===== src/rtl/playback_pkg.sv =====
// Shared types and helpers for the audio playback sequencer: speed modes,
// FSM state encodings and the per-mode sample ordering.
package playback_pkg;

  typedef enum logic [1:0] {
    MODE_NORMAL   = 2'b00,
    MODE_CHIPMUNK = 2'b01,
    MODE_LAIDBACK = 2'b10
  } mode_t;

  typedef logic [1:0] fetch_state_t;
  localparam fetch_state_t F_IDLE = 2'd0;
  localparam fetch_state_t F_REQ  = 2'd1;
  localparam fetch_state_t F_DATA = 2'd2;

  typedef logic [1:0] out_state_t;
  localparam out_state_t O_IDLE = 2'd0;
  localparam out_state_t O_POP  = 2'd1;
  localparam out_state_t O_WR   = 2'd2;
  localparam out_state_t O_LOW  = 2'd3;

  localparam int DEF_ADDR_W     = 23;
  localparam int DEF_NUM_WORDS  = 1048576;
  localparam int DEF_FIFO_DEPTH = 4;
  localparam int DEF_SHIFT      = 6;

  // Encoding 11 is treated as normal speed.
  function automatic mode_t decode_mode(input logic [1:0] m);
    return (m == 2'b11) ? MODE_NORMAL : mode_t'(m);
  endfunction

  function automatic logic [1:0] last_step(input mode_t m);
    case (m)
      MODE_CHIPMUNK: return 2'd0;
      MODE_LAIDBACK: return 2'd3;
      default:       return 2'd1;
    endcase
  endfunction

  // 1 selects the high half-word for the given step within a word.
  function automatic logic step_half(input mode_t m, input logic [1:0] step);
    case (m)
      MODE_CHIPMUNK: return 1'b1;
      MODE_LAIDBACK: return step[1];
      default:       return step[0];
    endcase
  endfunction

endpackage


===== src/rtl/sample_fifo.sv =====
// Synchronous word FIFO between the flash fetch side and the codec output side.
// Simultaneous push and pop are accepted when full, and pass through when empty.
module sample_fifo #(
  parameter int DEPTH  = 4,
  parameter int DATA_W = 32
) (
  input  logic                     clk,
  input  logic                     reset,
  input  logic                     push,
  input  logic                     pop,
  input  logic [DATA_W-1:0]        wdata,
  output logic [DATA_W-1:0]        rdata,
  output logic                     full,
  output logic                     empty,
  output logic [$clog2(DEPTH):0]   level
);

  localparam int AW = $clog2(DEPTH);
  localparam int LW = AW + 1;

  logic [DATA_W-1:0] mem [DEPTH];
  logic [AW-1:0]     wr_ptr;
  logic [AW-1:0]     rd_ptr;
  logic              do_push;
  logic              do_pop;

  assign full    = (level == LW'(DEPTH));
  assign empty   = (level == '0);
  assign do_push = push && (!full || pop);
  assign do_pop  = pop && (!empty || push);
  assign rdata   = empty ? wdata : mem[rd_ptr];

  always_ff @(posedge clk) begin
    if (reset) begin
      wr_ptr <= '0;
      rd_ptr <= '0;
      level  <= '0;
    end else begin
      if (do_push) wr_ptr <= wr_ptr + 1'b1;
      if (do_pop)  rd_ptr <= rd_ptr + 1'b1;
      case ({do_push, do_pop})
        2'b10:   level <= level + 1'b1;
        2'b01:   level <= level - 1'b1;
        default: level <= level;
      endcase
    end
  end

  always_ff @(posedge clk) begin
    if (do_push) mem[wr_ptr] <= wdata;
  end

endmodule


===== src/rtl/playback_sequencer.sv =====
// Flash-to-codec playback sequencer: fetches 32-bit sample words over Avalon-MM,
// buffers them, and emits attenuated 16-bit samples at the selected speed.
module playback_sequencer
  import playback_pkg::*;
#(
  parameter int ADDR_W     = DEF_ADDR_W,
  parameter int NUM_WORDS  = DEF_NUM_WORDS,
  parameter int FIFO_DEPTH = DEF_FIFO_DEPTH,
  parameter int SHIFT      = DEF_SHIFT
) (
  input  logic                          clk,
  input  logic                          reset,
  input  logic [1:0]                    mode,
  input  logic                          play_en,
  output logic                          flash_mem_read,
  output logic [ADDR_W-1:0]             flash_mem_address,
  input  logic                          flash_mem_waitrequest,
  input  logic [31:0]                   flash_mem_readdata,
  input  logic                          flash_mem_readdatavalid,
  input  logic                          write_ready,
  output logic                          write_s,
  output logic [15:0]                   writedata_left,
  output logic [15:0]                   writedata_right,
  output logic                          wrap_pulse,
  output logic [$clog2(FIFO_DEPTH):0]   fifo_level
);

  localparam logic [ADDR_W-1:0]  LAST_ADDR = ADDR_W'(NUM_WORDS - 1);
  localparam logic signed [15:0] BIAS      = 16'((1 << SHIFT) - 1);

  // Divide by 2**SHIFT rounding toward zero: bias negatives before the shift.
  function automatic logic signed [15:0] scale_sample(input logic signed [15:0] x);
    logic signed [15:0] biased;
    biased = x[15] ? (x + BIAS) : x;
    return biased >>> SHIFT;
  endfunction

  fetch_state_t       fstate;
  out_state_t         ostate;
  logic [ADDR_W-1:0]  addr;
  logic               fifo_push;
  logic               fifo_pop;
  logic               fifo_full;
  logic               fifo_empty;
  logic [31:0]        fifo_rdata;
  mode_t              word_mode;
  logic [1:0]         step;
  logic [31:0]        word_p1;
  logic signed [15:0] sample_p1;
  logic signed [15:0] scaled_p1;

  // Stage 0: flash fetch; at most one read outstanding, issued only with FIFO room.
  assign flash_mem_read    = (fstate == F_REQ);
  assign flash_mem_address = addr;
  assign fifo_push         = (fstate == F_DATA) && flash_mem_readdatavalid;

  always_ff @(posedge clk) begin
    if (reset) begin
      fstate     <= F_IDLE;
      addr       <= '0;
      wrap_pulse <= 1'b0;
    end else begin
      wrap_pulse <= 1'b0;
      case (fstate)
        F_IDLE: if (play_en && !fifo_full) fstate <= F_REQ;
        F_REQ: begin
          if (!flash_mem_waitrequest) begin
            fstate <= F_DATA;
            if (addr == LAST_ADDR) begin
              addr       <= '0;
              wrap_pulse <= 1'b1;
            end else begin
              addr <= addr + 1'b1;
            end
          end
        end
        F_DATA: if (flash_mem_readdatavalid) fstate <= F_IDLE;
        default: fstate <= F_IDLE;
      endcase
    end
  end

  sample_fifo #(
    .DEPTH  (FIFO_DEPTH),
    .DATA_W (32)
  ) u_fifo (
    .clk   (clk),
    .reset (reset),
    .push  (fifo_push),
    .pop   (fifo_pop),
    .wdata (flash_mem_readdata),
    .rdata (fifo_rdata),
    .full  (fifo_full),
    .empty (fifo_empty),
    .level (fifo_level)
  );

  // Stage 1: pop a word, then walk its samples in the order the latched mode dictates.
  assign fifo_pop = (ostate == O_POP);

  always_ff @(posedge clk) begin
    if (reset) begin
      ostate    <= O_IDLE;
      step      <= 2'd0;
      word_mode <= MODE_NORMAL;
    end else begin
      case (ostate)
        O_IDLE: if (!fifo_empty && play_en) ostate <= O_POP;
        O_POP: begin
          word_mode <= decode_mode(mode);
          step      <= 2'd0;
          ostate    <= O_WR;
        end
        O_WR: if (write_ready) ostate <= O_LOW;
        O_LOW: begin
          if (!write_ready) begin
            if (step == last_step(word_mode)) begin
              ostate <= O_IDLE;
            end else begin
              step   <= step + 2'd1;
              ostate <= O_WR;
            end
          end
        end
        default: ostate <= O_IDLE;
      endcase
    end
  end

  always_ff @(posedge clk) begin
    if (ostate == O_POP) word_p1 <= fifo_rdata;
  end

  always_comb begin
    sample_p1 = step_half(word_mode, step) ? word_p1[31:16] : word_p1[15:0];
    scaled_p1 = scale_sample(sample_p1);
  end

  // Stage 2: codec handshake; data is driven only while the strobe is high.
  assign write_s         = (ostate == O_WR) && write_ready;
  assign writedata_left  = write_s ? scaled_p1 : 16'd0;
  assign writedata_right = writedata_left;

endmodule

===== config.mk =====
export PLATFORM = asap7
export DESIGN_NAME = playback_sequencer
export DESIGN_NICKNAME = d
export VERILOG_FILES = /design/src/rtl/playback_pkg.sv /design/src/rtl/sample_fifo.sv /design/src/rtl/playback_sequencer.sv
export SDC_FILE = /design/constraint.sdc
export NUM_CORES = 1
export LEC_CHECK = 0
export BUFFER_PORTS_ARGS = -buffer_cell BUFx2_ASAP7_75t_R
export CAP_MARGIN = 40
export CORE_MARGIN = 1
export CORE_UTILIZATION = 60
export CORNER = BC
export CTS_CLUSTER_DIAMETER = 15
export CTS_CLUSTER_SIZE = 14
export DETAILED_ROUTE_END_ITERATION = 10
export PLACE_DENSITY = 0.82
export SLEW_MARGIN = 20
export SYNTH_ARGS = -nofsm -noshare
export SYNTH_HDL_FRONTEND = slang
export SYNTH_HIERARCHICAL = 1
export SYNTH_MINIMUM_KEEP_SIZE = 0
export SYNTH_SLANG_ARGS = --single-unit

===== constraint.sdc =====
# times in ps, capacitances in fF
create_clock -name clk -period 386 [get_ports clk]
set_input_delay 38.6 -clock clk [delete_from_list [all_inputs] [get_ports clk]]
set_output_delay 38.6 -clock clk [all_outputs]
set_load 1 [all_outputs]

### Word level (Yosys, flattened, before mapping)

Memories as Yosys holds them, arrays and structs flattened. A register that Yosys moved wholly into a read port is not among the register bits.
Cells that the tools add are included.

* bits in registers: 71
* bits in writable memories: 128
* input port bits: 40
* logic and storage cells: 89
* memories: 1

Memory list
* u_fifo.mem: depth 4, bits a word 32, rd ports 1, clocked after Yosys merged registers in 1, write ports 1, RTL line sample_fifo.sv:21 `logic [DATA_W-1:0] mem [DEPTH];`

* add/subtract/negate cells: 7
* eq/ne operators: 20
* muxes and demuxes: 29
* bitwise gates (word level): 2
* reductions and logical operators: 20

Operators by type and width (count)
* two-way mux 16 bit: 3
* two-way mux 32 bit: 1
* two-way mux 2 bit: 15
* adder 23 x 1 -> 23 bit (second input constant): 1
* == test 23 x 20 -> 1 bit (second input constant): 1
* two-way mux 23 bit: 1
* adder 16 x 7 -> 16 bit (second input constant): 1
* inequality test 2 bit (second input constant): 7
* == test 2 bit (second input constant): 6
* AND reduction 3 bit: 3
* == test 2 x 1 -> 1 bit (second input constant): 4
* one-hot mux 2 bit (2 select lines): 2
* one-hot mux 2 bit (4 select lines): 1
* adder 2 x 1 -> 2 bit (second input constant): 3
* logical AND 1 bit: 6
* one-hot mux 2 bit (3 select lines): 1
* one-hot mux 3 bit (2 select lines): 1
* logical NOT 2 bit: 2
* nonzero test 2 bit: 2
* adder 3 x 1 -> 3 bit (second input constant): 1
* == test 3 bit (second input constant): 1
* logical NOT 3 bit: 1
* two-way mux 1 bit: 3
* OR reduction 3 bit: 1
* 7 further kinds: 10

### Depth between registers and ports, before layout

Gate-level depths: netlist of the first run.

* depth in word-level cells: 9
* mapped depth: 13
* depth with buffers taken out: 7

### Cells and area by module

The synthesis of the first run kept the hierarchy.

By module, submodules not included
* sample_fifo: instances 1, cells each 767, area an instance 96.549 sq um, seq. area each 39.949 sq um
* playback_sequencer: instances 1, cells each 392, area an instance 47.866 sq um, seq. area each 18.662 sq um

### Worst setup path before layout of the first run

OpenSTA, ideal clock, no wires.

* kind: register to output
* start: register word_mode[1]
* end: output port writedata_right[7]
* arrival: 250.4 ps
* required time: 347.4 ps
* setup slack: 97.0 ps
* cell stages (with the launch flop): 10
* buffers on the path: 2
* path through: DFFHQNx1 XNOR2x2 NAND2x1 BUFx2 AND3x1 AOI221x1 AND4x1 OA211x2 OA211x2 BUFx2

* cells in the longest elaborated chain, start to end: 6

RTL lines
* from (decl): RTL line playback_sequencer.sv:46 `mode_t word_mode;`
* from (signal assigned): RTL line playback_sequencer.sv:110 `word_mode <= decode_mode(mode);`
* == test 2 bit or == test 2 x 1 -> 1 bit (tied branches): RTL line playback_pkg.sv:42 `case (m)`
* one-hot mux 1 bit (2 select lines) (*): RTL line playback_pkg.sv:42
* two-way mux 16 bit (*): RTL line playback_sequencer.sv:135 `sample_p1 = step_half(word_mode, step) ? word_p1[31:16] : word_p1[15:0];`
* adder 16 x 7 -> 16 bit: RTL line playback_sequencer.sv:34 `biased = x[15] ? (x + BIAS) : x;`
* two-way mux 16 bit (*): RTL line playback_sequencer.sv:34
* two-way mux 16 bit (*): RTL line playback_sequencer.sv:141 `assign writedata_left = write_s ? scaled_p1 : 16'd0;`
* to (decl): RTL line playback_sequencer.sv:23 `output logic [15:0] writedata_right,`

Mark *: on every way between the ends. The rest lies on a longest branch, timed or not.

### Final worst setup path of the first run

* start: register word_mode[0]
* end: output port writedata_right[15]

The elaborated chain is that of the path after synthesis.

==> results of run 1 <==
## cell usage after synthesis, drive strengths merged, types with 9 or more instances
master and number:
OAI21 11, AND2 25, XNOR2 14, OR3 52
OA211 73, AND3 67, OR2 9, NAND2 86
OR4 14, OA21 47, AOI21 38, BUF 103
INV 118, DFFHQN 201, AO21 173, NOR2 105
## what timing repair did
item	in CTS	in global routing
setup endpoints to repair	0	2
hold endpoints to repair	134	18
setup buffers	0	0
hold buffers	54	13
gates resized for setup	0	2
## logic make-up (layout without fill, tap and decap cells)
logic type	after synthesis	in the layout	share of synthesized area (%)
simple gates	373	373	23.3
compound gates	347	347	24.5
flops	201	201	40.6
xor+xnor	17	17	1.90
buf+inv	221	322	9.70
## worst max-delay path: stages (launching register included)
cell	delay, ps
DFFHQNx1	47
INVx1	14
OR3x1	47
AND2x2	37
OA21x2	25
OR5x1	31
AND3x1	32
BUFx2	24
## registers in the layout (all words and copies together) (netlist names), named ones only
| signal | cells |
|---|---|
| fstate | 2 |
| word_mode | 2 |
| wrap_pulse | 1 |
| u_fifo/level | 3 |
| u_fifo/rd_ptr | 2 |
| ostate | 2 |
| flash_mem_address | 23 |
| u_fifo/mem | 128 |
| u_fifo/wr_ptr | 2 |
| step | 2 |
| word_p1 | 32 |
## where the power goes
group / total, mW / switching (mW) / internal (mW)
clock: 0.487 / 0.259 / 0.228
combinational: 0.450 / 0.168 / 0.282
sequential: 1.11 / 0.108 / 1.00
## layout make-up
class | instances | area (um^2)
Clock inverter | 1 | 0.350
Inverter | 118 | 5.21
Timing Repair Buffer | 178 | 13.4
Sequential cell | 201 | 58.6
Fill cell | 1259 | 81.3
Clock buffer | 25 | 3.54
Multi-Input combinational cell | 737 | 71.9
Tap cell | 114 | 3.32
## layer usage
metal | vias to the layer above | global-route usage [%] | part of all wire, %
M1 | 4063 | - | -
M2 | 5369 | 25.0 | 39
M3 | 579 | 21.3 | 48
M4 | 66 | 2.21 | 10
M5 | 0 | 2.22 | 2.8
M6 | 0 | 0 | 0
M7 | - | 0 | 0
## worst min-delay path by stage
stage / from / endpoint
2_1_floorplan: flash_mem_address[22] / wrap_pulse
4_1_cts: flash_mem_readdata[19] / u_fifo/mem[2][19]
5_1_grt: flash_mem_readdata[30] / u_fifo/mem[0][30]
3_5_place_dp: fstate[1] / fstate[0]
3_3_place_gp: fstate[1] / fstate[0]
6_report: flash_mem_readdata[14] / u_fifo/mem[0][14]
## metrics by stage
step	instance area (um^2)	hold WS (ps)
floorplan	144	41.7
global placement	147	43.8
detailed placement	147	44.2
CTS	155	0.0486
global route	156	0.0414
finish	156	2.60
## cells in the final DEF (no fill, tap or decap), types with 2 or more instances in the layout
master    instances
XNOR2x2          13
INVx2             3
AND4x1            4
DFFHQNx1        200
OA211x2          73
BUFx2           173
NAND2x1          82
AND2x2           23
AO21x1          144
BUFx4             3
OR3x1            52
NAND2x2           4
AND3x1           67
AND2x4            2
INVx1           115
OR4x1            14
OR2x2             8
NOR2x1          105
BUFx6f            4
BUFx3             7
OAI21x1          11
AO21x2           29
OR5x1             8
OA21x2           47
BUFx8            16
AOI21x1          38
XOR2x2            3
==> impl_metrics.env, run 1 <==
export IMPL_vias=10100
export IMPL_wl_m3_um=1290
export IMPL_cap_violations=0
export IMPL_end_kind="output port"
export IMPL_tightest_slew_ps=155
export IMPL_setup_slack_ps=18.3
export IMPL_fin_tns_setup_ps=0
export IMPL_avgSynthCellArea_um2=0.125
export IMPL_status="finished, final reports clean"
export IMPL_yosysSeqAreaShare_pct=40.6
export IMPL_hold_class="in -> reg"
export IMPL_slew_headroom_pct=51.7
export IMPL_timing_rr_start="ostate[0]"
export IMPL_worstHoldPathCells=3
export IMPL_cp_data_required_time_ps=347
export IMPL_wirelength_um=2690
export IMPL_reg2reg_depth=6
export IMPL_place_inst=1281
export IMPL_drive_above_1_share_pct=32.7
export IMPL_ys_ff_latch=201
export IMPL_detail_route_antenna_nets=0
export IMPL_cts_tree="done"
export IMPL_post_route_util_pct=65.8
export IMPL_timing_rr_end="u_fifo/mem[3][4]"
export IMPL_wl_m2_um=1040
export IMPL_synth_area_leader_cell="DFFHQNx1"
export IMPL_synth_warnings=33
export IMPL_maxSlewViolCount=0
export IMPL_gp_congestion=0.540
export IMPL_numCtsBuffers=18
export IMPL_grt_pass1_vias=9225
export IMPL_grt_remaining_overflow=0
export IMPL_avgRoutedWirePerCell_um=1.95
export IMPL_synth_area_um2=144
export IMPL_clock_skew_ps=5.38
export IMPL_grt_max_degree=74
export IMPL_area_growth_pct=8.26
export IMPL_dieArea_um2=307
export IMPL_dp_hpwl_um=1690
export IMPL_total_power_mw=2.04
export IMPL_path_clk_slew_ps=16
export IMPL_asyncSetResetFlopFracSynth_pct=0
export IMPL_first_pass_iters=4
export IMPL_synth_cell_types=37
export IMPL_grt_use_total_pct=10.4
export IMPL_die_w_um=17.5
export IMPL_start_kind="flop"
export IMPL_root_buffer="BUFx4"
export IMPL_clock_sinks=201
export IMPL_dr_wl_m4_um=274
export IMPL_routed_via_density=7.33
export IMPL_hold_viol=0
export IMPL_cts_max_path_buffers=3
export IMPL_h_tree_depth=1
export IMPL_synthFlopType="DFFHQNx1"
export IMPL_reg2reg_slack_ps=108
export IMPL_grt_pass1_wl_um=4340
export IMPL_final_cells=1374
export IMPL_cp_max_fo=14
export IMPL_antennaDiodeCount=0
export IMPL_io_buffer_count=100
export IMPL_die_y_um=17.5
export IMPL_netlist_instances=1159
export IMPL_clock_latency_ps=68
export IMPL_clock_fmax_mhz=2720
export IMPL_crit_type="reg -> out"
export IMPL_powerDensity_mw_per_mm2=13100
export IMPL_synthTopCellsByArea="DFFHQNx1 41%, AO21x1 8.7%, NOR2x1 6.4%"
export IMPL_synth_nets=1199
export IMPL_vdd_ir_drop_max_mv=4.26
export IMPL_fin_crit_sh_pct=95.3
export IMPL_initial_core_util_pct=60.8
export IMPL_synth_top_area_share_pct=40.6
export IMPL_preCtsSetupSlack_ps=87.4
export IMPL_drt_initial_drc_count=209
export IMPL_p_leak_nw=104
export IMPL_fin_nets=1294
export IMPL_setup_violations=0
export IMPL_io_pins=101
export IMPL_row_count=57
export IMPL_drcViolationCount=0
export IMPL_min_period_ps=368
export IMPL_arrival_ps=329
export IMPL_setup_worst_path_end="writedata_right[15]"
export IMPL_core_area_um2=238
export IMPL_crit_path_start="word_mode[0]"
export IMPL_rsz0062_at_grt="false"
Note: power is estimated with default switching activity, not from simulation.
==> inputs of run 2 (changes only) <==
--- a/config.mk
+++ b/config.mk
@@ -14,6 +14,7 @@
 export CTS_CLUSTER_SIZE = 14
 export DETAILED_ROUTE_END_ITERATION = 10
 export PLACE_DENSITY = 0.82
+export REMOVE_ABC_BUFFERS = 1
 export SLEW_MARGIN = 20
 export SYNTH_ARGS = -nofsm -noshare
 export SYNTH_HDL_FRONTEND = slang
==> constraint.sdc (replaced) <==
# times in ps, capacitances in fF
create_clock -name clk -period 410 [get_ports clk]
set_input_delay 0 -clock clk [delete_from_list [all_inputs] [get_ports clk]]
set_output_delay 0 -clock clk [all_outputs]
set_load 1 [all_outputs]
==> run 2 against run 1 <==
Total power decreased by 3.3%. Clock-buffer cell count unchanged. Combinational power increased by 5.8%. Clock power decreased by 6.0%. Die area unchanged. Sequential power decreased by 6%. Non-clock buffer count increased by 158. Sequential cell count unchanged. Register-to-register slack improved by 26 ps. Cell count increased by 11%. Design area increased by 7.4%. Core utilization increased by 4.9 points.
==> impl_metrics.env, run 2 (synthesized netlist as in run 1, its figures left out) <==
export IMPL_initial_core_util_pct=60.8
export IMPL_clock_sinks=201
export IMPL_final_cell_mix="331 x BUFx2, 200 x DFFHQNx1, 144 x AO21x1"
export IMPL_p_leak_nw=112
export IMPL_die_w_um=17.5
export IMPL_numCtsBuffers=18
export IMPL_die_y_um=17.5
export IMPL_grt_pass1_vias=10100
export IMPL_path_clk_slew_ps=14
export IMPL_status="finished, final reports clean"
export IMPL_area_growth_pct=16.3
export IMPL_drcViolationCount=0
export IMPL_cts_setup_buffers=0
export IMPL_setup_slack_ps=67.1
export IMPL_hold_class="in -> reg"
export IMPL_hold_viol=0
export IMPL_timing_rr_end="u_fifo/mem[0][14]"
export IMPL_setup_violations=0
export IMPL_grt_max_degree=52
export IMPL_io_buffer_count=100
export IMPL_fin_nets=1452
export IMPL_postLayoutCellArea_um2=168
export IMPL_reg2reg_depth=8
export IMPL_routed_via_density=7.12
export IMPL_tightest_slew_ps=157
export IMPL_worstHoldPathCells=6
export IMPL_root_buffer="BUFx4"
export IMPL_cp_data_required_time_ps=410
export IMPL_wirelength_um=2860
export IMPL_post_route_util_pct=70.7
export IMPL_grt_use_total_pct=11.2
export IMPL_min_period_ps=343
export IMPL_drt_initial_drc_count=216
export IMPL_clock_latency_ps=68
export IMPL_clock_fmax_mhz=2920
export IMPL_maxSlewViolCount=0
export IMPL_place_inst=1281
export IMPL_wl_m2_um=1040
export IMPL_h_tree_depth=1
export IMPL_grt_remaining_overflow=0
export IMPL_cts_tree="done"
export IMPL_fin_tns_setup_ps=0
export IMPL_dr_wl_m4_um=296
export IMPL_final_common_cell="BUFx2"
export IMPL_dp_hpwl_um=1680
export IMPL_antennaDiodeCount=0
export IMPL_row_count=57
export IMPL_avgRoutedWirePerCell_um=1.87
export IMPL_grt_pass1_wl_um=4650
export IMPL_cts_max_path_buffers=3
export IMPL_io_pins=101
export IMPL_vias=10900
export IMPL_final_cells=1532
export IMPL_routed_top_layer="M5"
export IMPL_slew_headroom_pct=51.0
export IMPL_reg2reg_slack_ps=134
export IMPL_min_delay_start="reset"
export IMPL_powerDensity_mw_per_mm2=11800
export IMPL_detail_route_antenna_nets=0
export IMPL_preCtsSetupSlack_ps=139
export IMPL_drive_above_1_share_pct=40.1
export IMPL_cap_violations=0
export IMPL_clock_skew_ps=5.85
export IMPL_rsz0062_at_grt="false"
export IMPL_start_kind="flop"
export IMPL_fin_crit_sh_pct=83.6
export IMPL_top_register="u_fifo/mem"
export IMPL_largest_reg_flops=128
export IMPL_core_area_um2=238
export IMPL_dieArea_um2=307
export IMPL_gp_congestion=0.568
export IMPL_timing_rr_start="fstate[1]"
export IMPL_vdd_ir_drop_max_mv=3.83
export IMPL_first_pass_iters=4
export IMPL_fillers=1176
export IMPL_wl_m3_um=1460
export IMPL_cp_max_fo=12
export IMPL_place_area_um2=148
export IMPL_timing_hold_ws_ps=2.99
export IMPL_crit_type="reg -> out"
export IMPL_end_kind="output port"
export IMPL_total_power_mw=1.98
export IMPL_arrival_ps=343
export IMPL_hold_end="flash_mem_address[20]"
-- run 2: changes by cell type in the layout (fill, tap and decap cells not counted), sizes merged --
cell and change:
BUF +158
-- run 2: metal layers --
metal  track usage, %  up-vias
M7                  0        -
M6                  0        0
M5               2.02        0
M4               2.39       83
M3               24.3      642
M2               25.2     5798
M1                  -     4378
-- run 2: timing repair --
action | CTS | global route
hold buffers | 224 | 1
resized for setup | 0 | 0
hold endpoints to repair | 185 | 1
-- run 2: final cells by class --
type                            instances  area, um^2  share of cell area [%]
Timing Repair Buffer                  336        25.1                    15.0
Clock buffer                           25        3.54                    2.11
Multi-Input combinational cell        737        71.8                    42.7
Inverter                              118        5.21                    3.10
Sequential cell                       201        58.6                    34.9
Tap cell                              114        3.32                    1.98
Clock inverter                          1       0.350                   0.208
-- run 2: worst max-delay path by stage --
stage,startpoint,endpoint,slack (ps)
finish,word_mode[1],writedata_left[7],67
global route,word_mode[0],writedata_left[7],57
CTS,word_mode[1],writedata_left[7],71
detailed placement,u_fifo/wr_ptr[1],u_fifo/mem[0][6],139
global placement,u_fifo/wr_ptr[1],u_fifo/mem[0][17],143
floorplan,flop,word_p1[12],-35
-- run 2: worst max-delay path: stages, from the launching register on --
cell      delay (ps)
DFFHQNx1          53
XNOR2x2           29
NAND2x1           25
NAND2x1           40
AOI221x1          31
AND4x1            26
OA211x2           30
OA211x2           23
BUFx2             15
-- run 2: where the power goes --
part / internal [mW] / leakage (nW) / switching [mW]
Sequential: 0.941 / 30.1 / 0.101
Clock: 0.215 / 3.04 / 0.243
Combinational: 0.305 / 78.9 / 0.171
Total: 1.46 / 112 / 0.515
==> inputs of run 3 (changes only) <==
--- a/config.mk
+++ b/config.mk
@@ -8,12 +8,12 @@
 export BUFFER_PORTS_ARGS = -buffer_cell BUFx2_ASAP7_75t_R
 export CAP_MARGIN = 40
 export CORE_MARGIN = 1
-export CORE_UTILIZATION = 60
+export CORE_UTILIZATION = 54
 export CORNER = BC
 export CTS_CLUSTER_DIAMETER = 15
 export CTS_CLUSTER_SIZE = 14
 export DETAILED_ROUTE_END_ITERATION = 10
-export PLACE_DENSITY = 0.82
+export PLACE_DENSITY = 0.78
 export REMOVE_ABC_BUFFERS = 1
 export SLEW_MARGIN = 20
 export SYNTH_ARGS = -nofsm -noshare
==> constraint.sdc (replaced) <==
# times in ps, capacitances in fF
create_clock -name clk -period 300 [get_ports clk]
set_input_delay 0 -clock clk [delete_from_list [all_inputs] [get_ports clk]]
set_output_delay 0 -clock clk [all_outputs]
set_load 1 [all_outputs]
==> run 3 against run 2 <==
Total power grew 36%. Largest cell class unchanged. Clock skew rose by 0.98 ps. Worst setup slack worse by 79 ps. Clock-buffer cell count is the same. Critical endpoint is now writedata_right[8]. The flow now finishes with violations (setup timing).
==> impl_metrics.env, run 3 (synthesized netlist as in run 1, its figures left out) <==
export IMPL_status="finished, violations left"
export IMPL_failed_checks="setup timing"
export IMPL_fin_nets=1468
export IMPL_row_count=60
export IMPL_grt_pass1_vias=9912
export IMPL_comb_power_share_pct=23.8
export IMPL_switching_power_mw=0.702
export IMPL_dp_hpwl_um=1680
export IMPL_slowest_delay_ps=46
export IMPL_core_area_um2=264
export IMPL_vias=10900
export IMPL_clock_fmax_mhz=3200
export IMPL_numCtsBuffers=18
export IMPL_drcViolationCount=0
export IMPL_path_cells="XNOR2x2 > AND2x4 > OR4x1 > AO222x2 > OR4x1 > XOR2x2 > AND2x4 > BUFx6f"
export IMPL_die_y_um=18.4
export IMPL_multi_input_area_um2=72.2
export IMPL_h_tree_depth=1
export IMPL_grt_remaining_overflow=0
export IMPL_cp_data_required_time_ps=300
export IMPL_grt_pass1_wl_um=4690
export IMPL_powerDensity_mw_per_mm2=15800
export IMPL_drive_above_1_share_pct=41.2
export IMPL_clock_sinks=201
export IMPL_clock_skew_ps=6.83
export IMPL_grt_max_degree=74
export IMPL_fin_crit_sh_pct=104
export IMPL_path_clk_slew_ps=17
export IMPL_total_power_mw=2.69
export IMPL_drt_initial_drc_count=308
export IMPL_area_growth_pct=17.7
export IMPL_p_seq_share_pct=52.9
export IMPL_hold_class="in -> reg"
export IMPL_maxSlewViolCount=0
export IMPL_hold_viol=0
export IMPL_min_period_ps=312
export IMPL_cap_violations=0
export IMPL_slew_headroom_pct=50.0
export IMPL_switching_share_pct=26.0
export IMPL_cp_max_fo=6
export IMPL_final_cell_mix="325 x BUFx2, 199 x DFFHQNx1, 143 x AO21x1"
export IMPL_end_kind="output port"
export IMPL_detail_route_antenna_nets=0
export IMPL_setup_slack_ps=-12.2
export IMPL_io_pins=101
export IMPL_preCtsSetupSlack_ps=41.0
export IMPL_start_kind="flop"
export IMPL_final_common_cell="BUFx2"
export IMPL_routed_via_density=7.01
export IMPL_slowest_stage="DFFHQNx1"
export IMPL_rsz0062_at_grt="true"
export IMPL_crit_type="reg -> out"
export IMPL_avgRoutedWirePerCell_um=1.87
export IMPL_initial_core_util_pct=54.7
export IMPL_cts_max_path_buffers=3
export IMPL_first_pass_iters=4
export IMPL_antennaDiodeCount=0
export IMPL_clock_latency_ps=69
export IMPL_cp_buffers_inverters=1
export IMPL_root_buffer="BUFx4"
export IMPL_grt_use_total_pct=10.2
export IMPL_gp_congestion=0.548
export IMPL_tightest_slew_ps=160
export IMPL_io_buffer_count=100
export IMPL_register_area_um2=58.7
export IMPL_cts_tree="done"
export IMPL_die_w_um=18.4
export IMPL_wirelength_um=2910
export IMPL_top_register="u_fifo/mem"
export IMPL_vdd_ir_drop_max_mv=6.06
export IMPL_internal_power_mw=1.99
export IMPL_fillers=1345
export IMPL_setup_violations=28
export IMPL_clkPwrFrac_pct=23.3
export IMPL_arrival_ps=312
export IMPL_p_leak_nw=115
export IMPL_path_delay_family="simple AND/OR/NAND/NOR gates"
export IMPL_dieArea_um2=337
export IMPL_largest_reg_flops=128
==> run 3: cell count changes in the layout (fill, tap and decap cells not counted), moves of 2 or more <==
cell     delta
BUFx3      +17
BUFx6f      +5
NAND2x1     -2
NAND2x2     +2
BUFx2       -6
AND3x1      -3
AND3x2      +3
AND2x4      +2
AND2x2      -2
==> run 3: repair_timing <==
action | CTS | global route
endpoints found under the hold margin | 186 | 0
cloned | 0 | 1
endpoints found under the setup margin | 32 | 30
pin swaps | 6 | 7
setup buffers | 3 | 8
resized for setup | 7 | 11
hold buffers | 225 | 0
==> run 3: area by class of cell <==
class                           instances  share of cell area [%]
Multi-Input combinational cell        738                    42.5
Tap cell                              120                    2.06
Sequential cell                       201                    34.5
Inverter                              118                    3.06
Clock buffer                           25                    2.08
Timing Repair Buffer                  351                    15.6
Clock inverter                          1                   0.206
==> run 3: path summary, 6_finish.rpt <==
kind	endpoint	start	cells past startpoint	slack (ps)
max reg2reg	u_fifo/mem[0][25]	fstate[1]	8	41
min	fstate[0]	play_en	7	1
min reg2reg	wrap_pulse	flash_mem_address[22]	1	43
max	writedata_right[8]	word_mode[0]	8	-12
==> run 3: through the flow <==
| stage | cell area [um^2] | hold WS (ps) | utilization (%) | cells | setup TNS [ps] |
|---|---|---|---|---|---|
| final | 170 | 1.49 | 64.4 | 1554 | -184 |
| after global routing | 170 | 0.550 | 64.4 | 1554 | -470 |
| after CTS | 169 | 0.396 | 64.0 | 1545 | -208 |
| after detailed placement | 148 | 21.1 | 56.1 | 1291 | 0 |
| after global placement | 148 | 21.1 | 56.1 | 1291 | 0 |
| after floorplan | 136 | -5.27 | - | 1056 | -15539 |
==> run 3: per-layer routing <==
metal	wire length [um]	GRT usage [%]	up-vias
M7	0	0	-
M6	0	0	0
M5	79	2.03	0
M4	272	1.80	74
M3	1430	21.1	589
M2	1120	24.5	5815
M1	-	-	4411
==> run 3: power groups by stage <==
stage          clock [mW]  combinational, mW  sequential [mW]
2_1_floorplan           0              0.497             1.44
5_1_grt             0.661              0.670             1.43
6_report            0.628              0.640             1.43
3_5_place_dp            0              0.552             1.46
3_3_place_gp            0              0.548             1.46
4_1_cts             0.633              0.631             1.43
==> run 3: worst reg2reg max path: stages (launching register included) <==
cell,delay (ps)
DFFHQNx1,47
INVx2,11
AND3x1,40
AND2x2,26
OA211x2,42
BUFx6f,42
NOR2x1,15
AO21x1,16
BUFx2,13
